$ cat config.mk
export PLATFORM = asap7
export DESIGN_NAME = kf_op_seq
export DESIGN_NICKNAME = d
export VERILOG_FILES = /design/src/rtl/kf_seq_pkg.sv /design/src/rtl/kf_seq_decode.sv /design/src/rtl/kf_op_seq.sv
export SDC_FILE = /design/constraint.sdc
export NUM_CORES = 1
export LEC_CHECK = 0
export BUFFER_PORTS_ARGS = -buffer_cell BUFx2_ASAP7_75t_R
export CORE_AREA = 2.5 2.5 12.7 12.9
export CORNER = TC
export CTS_CLUSTER_SIZE = 8
export DETAILED_ROUTE_END_ITERATION = 8
export DIE_AREA = 0 0 15.2 15.4
export GPL_TIMING_DRIVEN = 0
export MAX_ROUTING_LAYER = M5
export PLACE_DENSITY_LB_ADDON = 0.08
export REMOVE_ABC_BUFFERS = 1
export SKIP_CTS_REPAIR_TIMING = 1
export SLEW_MARGIN = 40
export SYNTH_ARGS = -nofsm -noshare
export SYNTH_HDL_FRONTEND = slang
export SYNTH_SLANG_ARGS = --single-unit
$ cat constraint.sdc
# times in ps, capacitances in fF
create_clock -name clk -period 380 [get_ports clk]
set_clock_uncertainty 10 [all_clocks]
set_input_delay 0 -clock clk [delete_from_list [all_inputs] [get_ports clk]]
set_output_delay 0 -clock clk [all_outputs]
set_load 1 [all_outputs]
$ cat src/rtl/kf_seq_pkg.sv
// Shared definitions for the kf_op_seq operation sequencer: opcodes,
// instruction field layout and FSM state encoding.
package kf_seq_pkg;

    // Instruction word: [20:18] op, [17:12] dst, [11:6] srca, [5:0] srcb
    localparam int INSTR_W  = 21;
    localparam int FIELD_W  = 6;
    localparam int OP_LSB   = 18;
    localparam int DST_LSB  = 12;
    localparam int SRCA_LSB = 6;
    localparam int SRCB_LSB = 0;

    localparam logic [2:0] OP_ADD  = 3'd0;
    localparam logic [2:0] OP_SUB  = 3'd1;
    localparam logic [2:0] OP_MUL  = 3'd2;
    localparam logic [2:0] OP_DIV  = 3'd3;
    localparam logic [2:0] OP_MOVQ = 3'd4;
    localparam logic [2:0] OP_MOVD = 3'd5;
    localparam logic [2:0] OP_NOP  = 3'd6;
    localparam logic [2:0] OP_HALT = 3'd7;

    typedef enum logic [2:0] {
        ST_IDLE  = 3'd0,
        ST_FETCH = 3'd1,
        ST_EXEC  = 3'd2,
        ST_WAIT  = 3'd3,
        ST_WB    = 3'd4,
        ST_DONE  = 3'd5
    } state_t;

endpackage

$ cat src/rtl/kf_seq_decode.sv
// Combinational instruction decoder: splits the instruction register into
// its fields and classifies the opcode.
module kf_seq_decode
    import kf_seq_pkg::*;
(
    input  logic [INSTR_W-1:0] ir,
    output logic [2:0]         op,
    output logic [FIELD_W-1:0] dst,
    output logic [FIELD_W-1:0] srca,
    output logic [FIELD_W-1:0] srcb,
    output logic               is_alu,
    output logic               is_movq,
    output logic               is_movd,
    output logic               is_halt
);

    assign op   = ir[OP_LSB   +: 3];
    assign dst  = ir[DST_LSB  +: FIELD_W];
    assign srca = ir[SRCA_LSB +: FIELD_W];
    assign srcb = ir[SRCB_LSB +: FIELD_W];

    // ADD/SUB/MUL/DIV occupy opcodes 0..3, so the MSB alone selects the ALU
    assign is_alu  = (op[2] == 1'b0);
    assign is_movq = (op == OP_MOVQ);
    assign is_movd = (op == OP_MOVD);
    assign is_halt = (op == OP_HALT);

endmodule

$ cat src/rtl/kf_op_seq.sv
// Microcoded operation sequencer driving the data-bank / RQ / RD register
// block and the arithmetic unit. Optional ALU-done watchdog is enabled by
// defining KF_SEQ_TIMEOUT_EN.
module kf_op_seq
    import kf_seq_pkg::*;
#(
    parameter int W       = 24,
    parameter int ADDRW   = 6,
    parameter int PCW     = 8,
    parameter int TMO_CYC = 255
) (
    input  logic               clk,
    input  logic               rst,
    input  logic               start,
    output logic               busy,
    output logic               done,
    output logic               err,
    output logic [PCW-1:0]     instr_addr,
    input  logic [INSTR_W-1:0] instr_rdata,
    output logic [ADDRW-1:0]   db_raddr_a,
    output logic [ADDRW-1:0]   db_raddr_b,
    input  logic [W-1:0]       db_rdata_a,
    input  logic [W-1:0]       db_rdata_b,
    output logic               db_we,
    output logic [ADDRW-1:0]   db_waddr,
    output logic [W-1:0]       db_wdata,
    output logic               rq_we,
    output logic               rd_we,
    output logic [W-1:0]       rq_d,
    output logic [W-1:0]       rd_d,
    output logic               alu_req,
    output logic [1:0]         alu_op,
    output logic [W-1:0]       alu_a,
    output logic [W-1:0]       alu_b,
    input  logic               alu_gnt,
    input  logic               alu_done,
    input  logic [W-1:0]       alu_result
);

    state_t             state;
    logic [PCW-1:0]     pc;
    logic [INSTR_W-1:0] ir;
    logic [W-1:0]       res_q;
    logic               err_q;

    logic [2:0]         op;
    logic [FIELD_W-1:0] dst, srca, srcb;
    logic               is_alu, is_movq, is_movd, is_halt;
    logic               pc_last;

    kf_seq_decode u_decode (
        .ir      (ir),
        .op      (op),
        .dst     (dst),
        .srca    (srca),
        .srcb    (srcb),
        .is_alu  (is_alu),
        .is_movq (is_movq),
        .is_movd (is_movd),
        .is_halt (is_halt)
    );

    // Opcode MSB is already folded into the is_* flags
    logic unused_op_msb;
    assign unused_op_msb = op[2];

    // Last program slot: advancing from here is an overrun, pc never wraps
    assign pc_last = (pc == {PCW{1'b1}});

`ifdef KF_SEQ_TIMEOUT_EN
    localparam int TMO_W = ($clog2(TMO_CYC + 1) > 8) ? $clog2(TMO_CYC + 1) : 8;
    logic [TMO_W-1:0] tmo_cnt;
    logic             tmo_hit;
    // tmo_cnt is 0 in the first WAIT cycle, so the last allowed cycle is TMO_CYC-1
    assign tmo_hit = (tmo_cnt == TMO_W'(TMO_CYC - 1));
`else
    logic unused_tmo;
    assign unused_tmo = ^TMO_CYC;
`endif

    // Sequencer FSM: program counter, instruction register and sticky error
    always_ff @(posedge clk) begin
        // NOTE: sequential state uses non-blocking assignments only, so every
        // register samples pre-edge values regardless of statement order.
        if (rst) begin
            state <= ST_IDLE;
            pc    <= '0;
            ir    <= '0;
            err_q <= 1'b0;
`ifdef KF_SEQ_TIMEOUT_EN
            tmo_cnt <= '0;
`endif
        end else begin
            case (state)
                ST_IDLE: begin
                    if (start) begin
                        pc    <= '0;
                        err_q <= 1'b0;
                        state <= ST_FETCH;
                    end
                end
                ST_FETCH: begin
                    ir    <= instr_rdata;
                    state <= ST_EXEC;
                end
                ST_EXEC: begin
                    if (is_alu) begin
                        if (alu_gnt) begin
                            state <= ST_WAIT;
`ifdef KF_SEQ_TIMEOUT_EN
                            tmo_cnt <= '0;
`endif
                        end
                    end else if (is_halt) begin
                        state <= ST_DONE;
                    end else if (pc_last) begin
                        err_q <= 1'b1;
                        state <= ST_DONE;
                    end else begin
                        pc    <= pc + 1'b1;
                        state <= ST_FETCH;
                    end
                end
                ST_WAIT: begin
                    if (alu_done) begin
                        state <= ST_WB;
                    end
`ifdef KF_SEQ_TIMEOUT_EN
                    else if (tmo_hit) begin
                        err_q <= 1'b1;
                        state <= ST_DONE;
                    end else begin
                        tmo_cnt <= tmo_cnt + 1'b1;
                    end
`endif
                end
                ST_WB: begin
                    if (pc_last) begin
                        err_q <= 1'b1;
                        state <= ST_DONE;
                    end else begin
                        pc    <= pc + 1'b1;
                        state <= ST_FETCH;
                    end
                end
                ST_DONE: state <= ST_IDLE;
                default: state <= ST_IDLE;
            endcase
        end
    end

    // Capture the ALU result for the write-back cycle
    always_ff @(posedge clk) begin
        // NOTE: res_q has no reset; it is only visible through db_wdata in WB,
        // which is unreachable until a fresh result has been captured.
        if (state == ST_WAIT && alu_done) begin
            res_q <= alu_result;
        end
    end

    assign instr_addr = pc;
    assign err        = err_q;

    // Output decode from state and ir; rst forces every strobe low in its cycle
    always_comb begin
        // NOTE: every output is defaulted first so no path leaves one unassigned
        // and no latch is inferred.
        busy       = 1'b0;
        done       = 1'b0;
        db_raddr_a = '0;
        db_raddr_b = '0;
        db_we      = 1'b0;
        db_waddr   = '0;
        db_wdata   = '0;
        rq_we      = 1'b0;
        rd_we      = 1'b0;
        rq_d       = '0;
        rd_d       = '0;
        alu_req    = 1'b0;
        alu_op     = 2'b00;
        alu_a      = '0;
        alu_b      = '0;
        if (!rst) begin
            db_raddr_a = ADDRW'(srca);
            db_raddr_b = ADDRW'(srcb);
            case (state)
                ST_FETCH, ST_WAIT: busy = 1'b1;
                ST_EXEC: begin
                    busy = 1'b1;
                    if (is_alu) begin
                        alu_req = 1'b1;
                        alu_op  = op[1:0];
                        alu_a   = db_rdata_a;
                        alu_b   = db_rdata_b;
                    end
                    if (is_movq) begin
                        rq_we = 1'b1;
                        rq_d  = db_rdata_a;
                    end
                    if (is_movd) begin
                        rd_we = 1'b1;
                        rd_d  = db_rdata_a;
                    end
                end
                ST_WB: begin
                    busy     = 1'b1;
                    db_we    = 1'b1;
                    db_waddr = ADDRW'(dst);
                    db_wdata = res_q;
                end
                ST_DONE: done = 1'b1;
                default: ;
            endcase
        end
    end

endmodule

Yosys cells after proc, flatten, opt, wreduce, memory -nomap -nowiden
Cells that the tools add are included.
W data, S select, Z words.
{"block": "word_totals", "ff_bits": 57, "input_bits": 98, "output_inout_bits": 155, "wordCells": 79}
{"block": "classes", "add_sub_neg": 1, "eq_ne": 14, "mux": 53, "reduce_logical": 6}
{"cell": "$mux W24", "n": 14}
{"cell": "$mux W8", "n": 4}
{"cell": "$mux W6", "n": 4}
{"cell": "$pmux W8 S3", "n": 1}
{"cell": "$mux W1", "n": 19}
{"cell": "$mux W3", "n": 6}
{"cell": "$eq A3 B3 Y1 const B", "n": 5}
{"cell": "$pmux W3 S5", "n": 1}
{"cell": "$add A8 B1 Y8 const B", "n": 1}
{"cell": "$eq A8 B8 Y1 const B", "n": 1}
{"cell": "$ne A2 B2 Y1 const B", "n": 4}
{"cell": "$eq A3 B2 Y1 const B", "n": 2}
{"cell": "$mux W2", "n": 3}
{"cell": "$reduce_and A4 Y1", "n": 1}
{"cell": "$reduce_or A4 Y1", "n": 1}
{"cell": "$eq A3 B1 Y1 const B", "n": 1}
{"cell": "$logic_not A3 Y1", "n": 1}
{"cell": "$ne A3 B3 Y1 const B", "n": 1}
{"cell": "$pmux W1 S3", "n": 1}
{"cell": "$reduce_and A3 Y1", "n": 1}
{"cell": "$reduce_bool A3 Y1", "n": 1}
{"cell": "$logic_and A1 B1 Y1", "n": 1}

Logic depth before layout (Yosys ltp)
Gate-level depths: netlist of the first run.
{"block": "logic_depth", "ltp_word": 5, "depth_mapped": 6, "mapped_depth_nobuf": 5}

Modules after synthesis
Synthesis of the first run repeated with hierarchy kept, for this count alone.
{"block": "unflattened", "hier_cells": 463, "hier_area_um2": 51.307}
{"module": "kf_op_seq", "instances": 1, "cells_per_inst": 436, "area_per_inst_um2": 49.324, "seq_area_each_um2": 16.621}
{"module": "kf_seq_decode", "instances": 1, "cells_per_inst": 27, "area_per_inst_um2": 1.983, "seq_area_each_um2": 0.000}

Worst setup path before layout of the first run
OpenSTA, ideal clock, no wires.
{"block": "synth_timing", "path_type": "flip-flop to flip-flop", "from": "register state[1]", "to": "register pc[1] (netlist: instr_addr[1])", "setup_ps": 20.5, "t_arrival_ps": 238.1, "t_required_ps": 349.5, "setup_slack_ps": 111.4, "path_stages_with_launch": 7, "n_path_buf": 2, "period_less_slack_ps": 268.6, "path_cell_list": "DFFHQNx1 > BUFx6f > OR5x1 > AO32x1 > BUFx6f > NOR2x1 > AO32x1"}
{"block": "synth_via", "elab_chain_cells": 3, "elab_cells_between_ends": 9, "cone_classes": "5 x eq/ne; 1 x mux; 3 x reduce/logical"}
{"element": "start, declared", "line": "kf_op_seq.sv:40", "text": "state_t state;"}
{"element": "start signal, assigned", "line": "kf_op_seq.sv:86", "text": "state <= ST_IDLE;"}
{"element": "start signal, assigned", "line": "kf_op_seq.sv:99", "text": "state <= ST_FETCH;"}
{"element": "start signal, assigned", "line": "kf_op_seq.sv:104", "text": "state <= ST_EXEC;"}
{"element": "$eq A3 B2 Y1 (tied with other cells)", "line": "kf_op_seq.sv:94", "text": "case (state)"}
{"element": "$ne A2 B2 Y1 (no source line) / $reduce_bool A3 Y1 (equally long branches)"}
{"element": "$reduce_and A4 Y1 (no source line)"}
{"element": "end signal, assigned", "line": "kf_op_seq.sv:120", "text": "pc <= pc + 1'b1;"}
{"element": "end signal, assigned", "line": "kf_op_seq.sv:142", "text": "pc <= pc + 1'b1;"}
{"element": "end, declared", "line": "kf_op_seq.sv:41", "text": "logic [PCW-1:0] pc;"}
Parallel ways exist; a longest one is shown, timed or not.
A chain may end at the register's enable or synchronous reset.

Final worst setup path of the first run
{"block": "layout_timing", "from": "register state[0]", "to": "output db_wdata[11]"}
{"block": "layout_via", "elab_chain_cells": 3}
{"element": "$eq A3 B3 Y1", "line": "kf_op_seq.sv:186", "text": "case (state)"}
{"element": "$mux W24", "line": "kf_op_seq.sv:186"}
{"element": "$mux W24", "line": "kf_op_seq.sv:183", "text": "if (!rst) begin"}
{"element": "end, declared", "line": "kf_op_seq.sv:26", "text": "output logic [W-1:0] db_wdata,"}
Every way passes these cells.

==> results.tsv, run 1 <==
stage	metric	value	unit
worst_setup_path	cp.required	370	ps
logic_synthesis	ys_warn_count	1	
logic_synthesis	synth.largest_area_cell	DFFHQNx1	
route	drt_wl_total	2200	um
flow_run	drv_cap	0	
worst_setup_path	cp-start-kind	register	
clocking	cts-root-buf	BUFx2	
clocking	clkLatencyLatePin	63	ps
worst_setup_path	r2r-start	state[2]	
worst_setup_path	crit_family	buffers and inverters	
sta	slew_headroom	63.1	%
worst_setup_path	rr_worst_depth	8	
finish	design_area	81.6	um^2
worst_setup_path	cp_slowest_cell	DFFHQNx2	
global_route	grt_util_all_layers	11.5	%
logic_synthesis	synthCells	416	
die	io_pins	253	
power	p_leak	87.9	nW
hold_path	min-delay-start	alu_result[22]	
worst_setup_path	crit_path_frequent_cell	BUFx4f	
logic_synthesis	synth_top_area_share	34.3	%
finish	post-route-util	80.5	%
finish	drive_gt1_share	70.8	%
sta	max_slew.worst_pin.slew	118	ps
global_route	grt_max_degree	39	
worst_setup_path	crit_path_cell_trace	NAND2x1 -> OR3x1 -> BUFx4f -> BUFx4f -> BUFx6f -> BUFx4f -> NOR2x1 -> BUFx2	
sta	slew_viol_final	0	
power	vdd_ir_drop_max	4.16	mV
hold_path	min_path_cells	5	
global_route	grt_pass1_wl	2570	um
finish	fill_cells	454	
die	start_util	47.8	%
route	avgRoutedWirePerCell	2.45	um
finish	final_net_count	918	
route	final_antenna_net_count	0	
worst_setup_path	worst-path-stages	8	
logic_synthesis	synth.avg_cell_area	0.117	um^2
logic_synthesis	synth.area.top_cells	DFFHQNx1 (34%), AND2x2 (19%), NOR2x1 (13%), AO21x1 (6.9%), OA211x2 (5.8%)	
logic_synthesis	netlist-cell-type-count	28	
die	rows	37	
worst_setup_path	path_class	register to primary output	
logic_synthesis	ys_ff_latch	57	
global_route	grt-ovfl-total	0	
worst_setup_path	regToRegEndpoint	ir[8]	
worst_setup_path	path_max_fanout	8	
sta	hold_viol	16	
die	core_area	101	um^2
logic_synthesis	synth_area	48.5	um^2
die	die_w	15.2	um
placed_design	place_area	68.8	um^2
worst_setup_path	end_kind	primary output	
route	m2_length	685	um
clocking	clockBufferDepth	2	
clocking	cts-htree-levels	3	
route	drc	0	
clocking	clk_pin_slew_worst_paths	32	ps
clocking	cts_made_buffers	9	
hold_path	hold_class	primary input to register	
power	power.density	11800	nW/um^2
route	dr.pass1.iters	4	
worst_setup_path	arrival	357	ps
global_route	grt_pass1_vias	4222	
route	m3WireLength	1020	um
logic_synthesis	synth-seq-area-share	34.3	%
die	chipHeight	15.4	um
sta	setup_viol	0	
die	fp.dieArea	234	um^2
clocking	clkSinkCount	57	
route	m4WireLength	345	um
placed_design	place_congestion	0.597	
clocking	cts_tree	built	
status	outcome	finished with violations	
sta	max_freq	2730	MHz
worst_setup_path	critPathBufInv	5	
status	violations	negative hold slack	
sta	whs	-6.36	ps
finish	area_delta_synth_final	68.4	%
finish	diodes	0	
worst_setup_path	reg2reg_slack	23	ps
placed_design	io_buffers	252	
worst_setup_path	max_stage_delay	76	ps
hold_path	holdPathEnd	res_q[22]	
sta	fin_crit_sh	96.5	%
route	avgViaCountPerCell	6.26	
sta	min_period	367	ps
placed_design	dp_hpwl	1560	um
route	dr_total_vias	5619	
route	drt-initial-drc-count	135	
-- worst reg2reg max path: cells and delay by family, from the launching register on --
kind / cells / stage delay [ps]
flip-flops: 1 / 95
buffers and inverters: 5 / 141
AO/OA/AOI/OAI: 1 / 29
AND/OR/NAND/NOR: 2 / 75
-- worst max-delay path by stage --
stage	startpoint	end	slack (ps)
3_3_place_gp	rst	alu_a[8]	-57
3_5_place_dp	state[1]	rq_d[10]	41
2_1_floorplan	state[1]	res_q[0]	-14
4_1_cts	state[1]	rq_d[10]	-30
6_report	state[0]	db_wdata[11]	13
5_1_grt	state[0]	db_wdata[11]	-0.5
-- layer usage --
layer / vias to the layer above / share of wire (%) / global-route usage [%]
M1: 2152 / - / -
M2: 2807 / 31 / 16.9
M3: 521 / 46 / 16.0
M4: 139 / 16 / 7.00
M5: 0 / 6.7 / 3.88
M6: 0 / 0 / -
M7: - / 0 / -
-- where the power goes --
group / internal [mW] / switching, mW
clock: 0.0546 / 0.0679
combinational: 0.271 / 0.199
sequential: 0.301 / 0.0702
total: 0.626 / 0.337
-- layout make-up --
type | count | area, um^2 | area share (%)
Multi-Input combinational cell | 305 | 28.3 | 34.6
Sequential cell | 57 | 16.7 | 20.4
Timing Repair Buffer | 425 | 32.2 | 39.4
Clock buffer | 14 | 1.33 | 1.63
Inverter | 22 | 0.991 | 1.21
Clock inverter | 1 | 0.0729 | 0.0893
Tap cell | 74 | 2.16 | 2.64
-- Yosys cell counts, drive strengths merged --
| cell | n |
|---|---|
| AND2 | 103 |
| AND3 | 7 |
| AND4 | 5 |
| AO21 | 38 |
| AO32 | 5 |
| AOI21 | 2 |
| AOI221 | 1 |
| BUF | 32 |
| DFFHQN | 57 |
| INV | 22 |
| NAND2 | 25 |
| NOR2 | 72 |
| NOR3 | 1 |
| OA21 | 5 |
| OA211 | 24 |
| OAI21 | 1 |
| OAI22 | 1 |
| OR2 | 1 |
| OR3 | 9 |
| OR4 | 2 |
| OR5 | 1 |
| XNOR2 | 1 |
| XOR2 | 1 |
-- logic make-up (layout without fill, tap and decap cells) --
group,Yosys count,count (layout),share of synthesized area [%]
and+or+nand+nor,226,226,41.3
AOI/OAI and AO/OA,77,77,16.3
DFF,57,57,34.3
buffers and inverters,54,462,7.46
xor gates and xnor gates,2,2,0.662
-- sequential cells by signal, summed over array words and instances, names as in the netlist --
| name | count |
|---|---|
| instr_addr | 8 |
| res_q | 24 |
| ir | 21 |
| err | 1 |
| state | 3 |
-- stage by stage --
step | std cells | total power, mW | setup WS, ps | TNS (ps)
after floorplan | 384 | 0.626 | -13.6 | -327
after global routing | 898 | 0.992 | -0.495 | -0.495
after global placement | 710 | 0.711 | -57.3 | -4189
after CTS | 743 | 0.843 | -30.1 | -1574
after detailed placement | 728 | 0.730 | 40.8 | 0
final | 898 | 0.964 | 13.2 | 0
-- cells in the final DEF, fill, tap and decap left out, types with 7 or more instances in the layout --
master / n
BUFx2: 411
NAND2x1: 25
DFFHQNx1: 55
BUFx6f: 11
NOR2x1: 72
INVx1: 20
AND3x1: 7
BUFx4f: 11
OA211x2: 24
AO21x1: 38
OR3x1: 9
AND2x2: 103
No activity file was read; power rests on OpenSTA's default activity.
==> run 2, diff against run 1 <==
- REMOVE_ABC_BUFFERS: 1 -> default
- SLEW_MARGIN: 40 -> 15
==> results.tsv, run 2 (synthesized netlist as in run 1, its figures left out) <==
stage	metric	value	unit
worst_setup_path	reg2reg_slack	74	ps
worst_setup_path	end_kind	primary output	
worst_setup_path	crit_path_cell_trace	INVx1 -> AND4x1 -> AND4x1 -> BUFx2 -> AND2x2 -> BUFx2	
clocking	clkLatencyLatePin	64	ps
die	io_pins	253	
route	final_antenna_net_count	0	
status	outcome	finished with violations	
worst_setup_path	cp-start-kind	register	
clocking	cts-htree-levels	3	
global_route	grt_pass1_vias	4360	
worst_setup_path	cp_slowest_cell	DFFHQNx1	
flow_run	drv_cap	0	
status	violations	negative hold slack	
power	p_leak	85.7	nW
route	avgViaCountPerCell	6.12	
finish	final_cell_mix	BUFx2 (440), AND2x2 (103), NOR2x1 (72), DFFHQNx1 (57), AO21x1 (38)	
die	rows	37	
finish	post-route-util	80.3	%
worst_setup_path	rr_worst_depth	7	
die	chipHeight	15.4	um
finish	drive_gt1_share	70.5	%
hold_path	min-delay-start	alu_result[8]	
finish	final_net_count	928	
route	m3WireLength	990	um
sta	min_period	347	ps
clocking	cts_tree	built	
route	dr_total_vias	5561	
sta	hold_viol	15	
worst_setup_path	max_stage_delay	72	ps
finish	regMostFlops	res_q	
worst_setup_path	r2r-start	state[1]	
die	core_area	101	um^2
global_route	grt_pass1_wl	2710	um
route	drt_wl_total	2200	um
sta	grt_setup_unrepaired	no	
sta	setup_viol	0	
sta	slew_viol_final	0	
placed_design	placed_cells	741	
global_route	grt_max_degree	11	
finish	layoutNonFillerInstCount	908	
route	avgRoutedWirePerCell	2.43	um
die	die_w	15.2	um
worst_setup_path	regToRegEndpoint	res_q[3]	
sta	whs	-5.81	ps
worst_setup_path	arrival	337	ps
global_route	grt_util_all_layers	12.2	%
die	start_util	47.8	%
sta	max_freq	2890	MHz
hold_path	hold_class	primary input to register	
clocking	clockBufferDepth	2	
route	m2_length	663	um
hold_path	min_path_cells	5	
power	power.density	11700	nW/um^2
route	drt-initial-drc-count	96	
hold_path	holdPathEnd	res_q[8]	
finish	area_delta_synth_final	68.0	%
sta	slew_headroom	80.9	%
placed_design	place_area	68.9	um^2
worst_setup_path	path_max_fanout	10	
worst_setup_path	cp-startpoint	ir[20]	
worst_setup_path	cp.required	370	ps
global_route	grt-ovfl-total	0	
sta	max_slew.worst_pin.slew	61.1	ps
power	vdd_ir_drop_max	5.21	mV
worst_setup_path	path_class	register to primary output	
finish	layout_commonest_cell	BUFx2	
route	m4WireLength	372	um
clocking	clkSinkCount	57	
placed_design	io_buffers	251	
finish	design_area	81.5	um^2
die	fp.dieArea	234	um^2
clocking	cts_made_buffers	9	
route	dr.pass1.iters	3	
finish	diodes	0	
clocking	clk_pin_slew_worst_paths	31	ps
power	total_power	0.951	mW
placed_design	dp_hpwl	1650	um
logic_synthesis	syn-num-nets	514	
finish	fill_cells	455	
placed_design	place_congestion	0.638	
clocking	cts-root-buf	BUFx2	
sta	setup-tns-final	0	ps
sta	fin_crit_sh	91.2	%
finish	largest_reg_flops	24	
route	drc	0	
-- run 2: routing by layer --
| metal | GRT usage [%] | share of wire [%] | vias up |
|---|---|---|---|
| M1 | - | - | 2172 |
| M2 | 16.7 | 30 | 2725 |
| M3 | 16.1 | 45 | 499 |
| M4 | 8.16 | 17 | 165 |
| M5 | 5.89 | 8.1 | 0 |
| M6 | - | 0 | 0 |
| M7 | - | 0 | - |
-- run 2: report_power, final --
| part | switching (mW) | leakage, nW | internal (mW) |
|---|---|---|---|
| sequential | 0.0640 | 12.9 | 0.300 |
| clock | 0.0666 | 1.65 | 0.0586 |
| combinational | 0.197 | 71.2 | 0.264 |
-- run 2: worst max-delay path, delay by kind of cell, from the launching register on --
kind,cells,cell delay (ps)
DFF,1,72
buffers and inverters,3,84
and+or+nand+nor,3,116
-- run 2: final cells by class --
type	count	area, um^2	share of cell area [%]
Clock buffer	14	1.37	1.68
Sequential cell	57	16.6	20.4
Multi-Input combinational cell	305	28.2	34.7
Inverter	22	0.977	1.20
Buffer	32	2.64	3.24
Timing Repair Buffer	403	29.4	36.1
Clock inverter	1	0.0729	0.0895
Tap cell	74	2.16	2.65
-- run 2: worst max path at each step --
stage / endpoint / cells after the start
finish: rd_d[21] / 6
global route: rd_d[21] / 6
CTS: rd_d[17] / 6
detailed placement: instr_addr[1] / 6
global placement: instr_addr[4] / 6
floorplan: instr_addr[1] / 6
-- run 2: through the flow --
stage	hold slack (ps)	worst slack [ps]
6_report	-5.81	33.4
5_1_grt	-11.0	17.2
4_1_cts	-57.6	31.8
3_5_place_dp	15.2	97.2
3_3_place_gp	15.0	98.1
2_1_floorplan	-1.80	111
==> run 3, diff against run 2 <==
- ABC_AREA: default -> 1
- CORE_AREA: 2.5 2.5 12.7 12.9 -> 2.5 2.5 13.6 13.8
- DIE_AREA: 0 0 15.2 15.4 -> 0 0 16.1 16.3
- PLACE_DENSITY: default -> 0.81
- PLACE_DENSITY_LB_ADDON: 0.08 -> default
- clock period: 380 -> 320 ps (I/O delays scaled with it)
==> results.tsv, run 3 <==
stage	metric	value	unit
worst_setup_path	crit_family	simple AND/OR/NAND/NOR gates	
logic_synthesis	synth-seq-area-share	30.0	%
finish	diodes	0	
finish	largest_reg_flops	24	
clocking	clk_pin_slew_worst_paths	23	ps
sta	max_slew.worst_pin.slew	60.0	ps
finish	final_net_count	1011	
clocking	cts_made_buffers	9	
finish	drive_gt1_share	75.9	%
worst_setup_path	cp.required	310	ps
power	power.density	10000	nW/um^2
route	avgRoutedWirePerCell	2.29	um
route	m2_length	638	um
sta	max_freq	3150	MHz
logic_synthesis	synthCells	469	
global_route	grt_util_all_layers	11.1	%
finish	layout_commonest_cell	BUFx2	
route	m4WireLength	491	um
logic_synthesis	synth.largest_area_cell	DFFHQNx1	
logic_synthesis	ys.flop_type	DFFHQNx1	
route	avgViaCountPerCell	5.83	
clocking	clockBufferDepth	2	
finish	design_area	94.1	um^2
worst_setup_path	cp-start-kind	register	
sta	grt_setup_unrepaired	yes	
logic_synthesis	ys_top_cells_by_count	AND2x2 (133), DFFHQNx1 (57), INVx1 (47)	
route	dr.pass1.iters	6	
route	drc	0	
sta	hold_viol	0	
logic_synthesis	ys_warn_count	1	
placed_design	io_buffers	250	
placed_design	place_congestion	0.712	
placed_design	placed_cells	801	
power	p_leak	112	nW
placed_design	post-place-ws	64.1	ps
worst_setup_path	max_stage_delay	64	ps
logic_synthesis	netlist-cell-type-count	30	
route	dr_total_vias	5827	
clocking	clkLatencyLatePin	63	ps
worst_setup_path	path_max_fanout	8	
finish	regMostFlops	res_q	
route	top_layer_used	M5	
worst_setup_path	path_class	register to primary output	
route	drt-initial-drc-count	114	
placed_design	place_area	76.0	um^2
finish	area_delta_synth_final	69.8	%
worst_setup_path	end_kind	primary output	
global_route	grt_pass1_vias	4886	
sta	fin_crit_sh	99.1	%
global_route	grt_pass1_wl	2770	um
placed_design	dp_hpwl	1690	um
worst_setup_path	cp_slowest_cell	DFFHQNx1	
die	die_w	16.1	um
clocking	cts_tree	built	
logic_synthesis	ys_ff_latch	57	
sta	fin_ws	2.91	ps
die	core_area	122	um^2
logic_synthesis	yosysMostFrequentCell	AND2x2	
worst_setup_path	crit_path_cell_trace	BUFx12f -> NOR3x2 -> NAND2x2 -> NOR2x2 -> BUFx3 -> AND2x2 -> BUFx2	
logic_synthesis	synth.avg_cell_area	0.118	um^2
die	rows	41	
status	outcome	finished, final reports clean	
logic_synthesis	async_flop_share	0	%
die	io_pins	253	
power	vdd_ir_drop_max	8.06	mV
hold_path	hold_class	primary input to register	
sta	setup_viol	0	
clocking	cts-root-buf	BUFx4	
clocking	clkSinkCount	57	
global_route	grt_max_degree	12	
logic_synthesis	syn-num-nets	567	
die	fp.dieArea	262	um^2
finish	final_cell_mix	BUFx2 (391), AND2x2 (120), DFFHQNx1 (57), INVx1 (46), BUFx3 (45)	
finish	post-route-util	77.1	%
worst_setup_path	arrival	307	ps
worst_setup_path	critPathBufInv	3	
die	start_util	45.4	%
finish	layoutNonFillerInstCount	1000	
global_route	grt-ovfl-total	0	
sta	min_period	317	ps
logic_synthesis	synth_top_area_share	30.0	%
route	drt_wl_total	2290	um
route	m3WireLength	1020	um
logic_synthesis	synth_area	55.4	um^2
sta	slew_viol_final	0	
route	final_antenna_net_count	0	
die	chipHeight	16.3	um
sta	slew_headroom	81.3	%
clocking	cts-htree-levels	3	
sta	setup-tns-final	0	ps
logic_synthesis	synth.area.top_cells	DFFHQNx1 (30%), AND2x2 (21%), NAND2x1 (4.9%), AND3x1 (4.4%), NOR2x1 (4.3%)	
flow_run	drv_cap	0	
==> run 3: cell types whose count changed after synthesis, moves of 19 or more <==
cell / before / now
INVx1: 21 / 47
AO21x2: 0 / 19
AO21x1: 38 / 7
AND3x1: 7 / 28
NOR2x1: 72 / 27
AND2x2: 103 / 133
==> run 3: area by class of cell <==
cell class	count	area (um^2)
Timing Repair Buffer	432	33.0
Fill cell	562	27.9
Sequential cell	57	16.6
Clock inverter	4	0.350
Inverter	54	2.74
Multi-Input combinational cell	327	33.3
Buffer	32	3.98
Tap cell	82	2.39
Clock buffer	12	1.76
==> run 3: per-layer routing <==
metal | up-vias | GRT usage, %
M1 | 2341 | -
M2 | 2914 | 12.9
M3 | 463 | 14.8
M4 | 109 | 11.1
M5 | 0 | 4.00
M6 | 0 | -
M7 | - | -
==> run 3: worst paths after layout <==
kind | from | endpoint | slack [ps] | depth (start not counted)
setup reg to reg | state[1] | res_q[8] | 41 | 9
setup / recovery | state[1] | alu_b[4] | 3 | 7
hold / removal | instr_rdata[13] | ir[13] | 2 | 5
hold reg to reg | instr_addr[7] | instr_addr[7] | 48 | 1
==> run 3: worst min-delay path, cell delays in order <==
cell	delay, ps
BUFx2	15
BUFx2	17
BUFx2	17
OA21x2	22
BUFx2	17
==> run 3: kinds of logic after synthesis <==
family,share of synthesized area [%]
AND/OR/NAND/NOR,42.0
buffers and inverters,11.6
AO/OA/AOI/OAI,15.6
flip-flops,30.0
XOR/XNOR,0.869
==> run 3: power by group <==
| group | internal (mW) | total (mW) | leakage, nW | switching [mW] |
|---|---|---|---|---|
| Combinational | 0.225 | 0.405 | 96.8 | 0.180 |
| Sequential | 0.310 | 0.335 | 12.8 | 0.0249 |
| Clock | 0.114 | 0.202 | 2.81 | 0.0885 |
==> run 3: through the flow <==
step	total power, mW	hold slack [ps]
CTS	0.840	-52.2
detailed placement	0.645	17.8
floorplan	0.578	0.839
global route	0.971	-0.998
finish	0.942	1.95
global placement	0.640	17.5
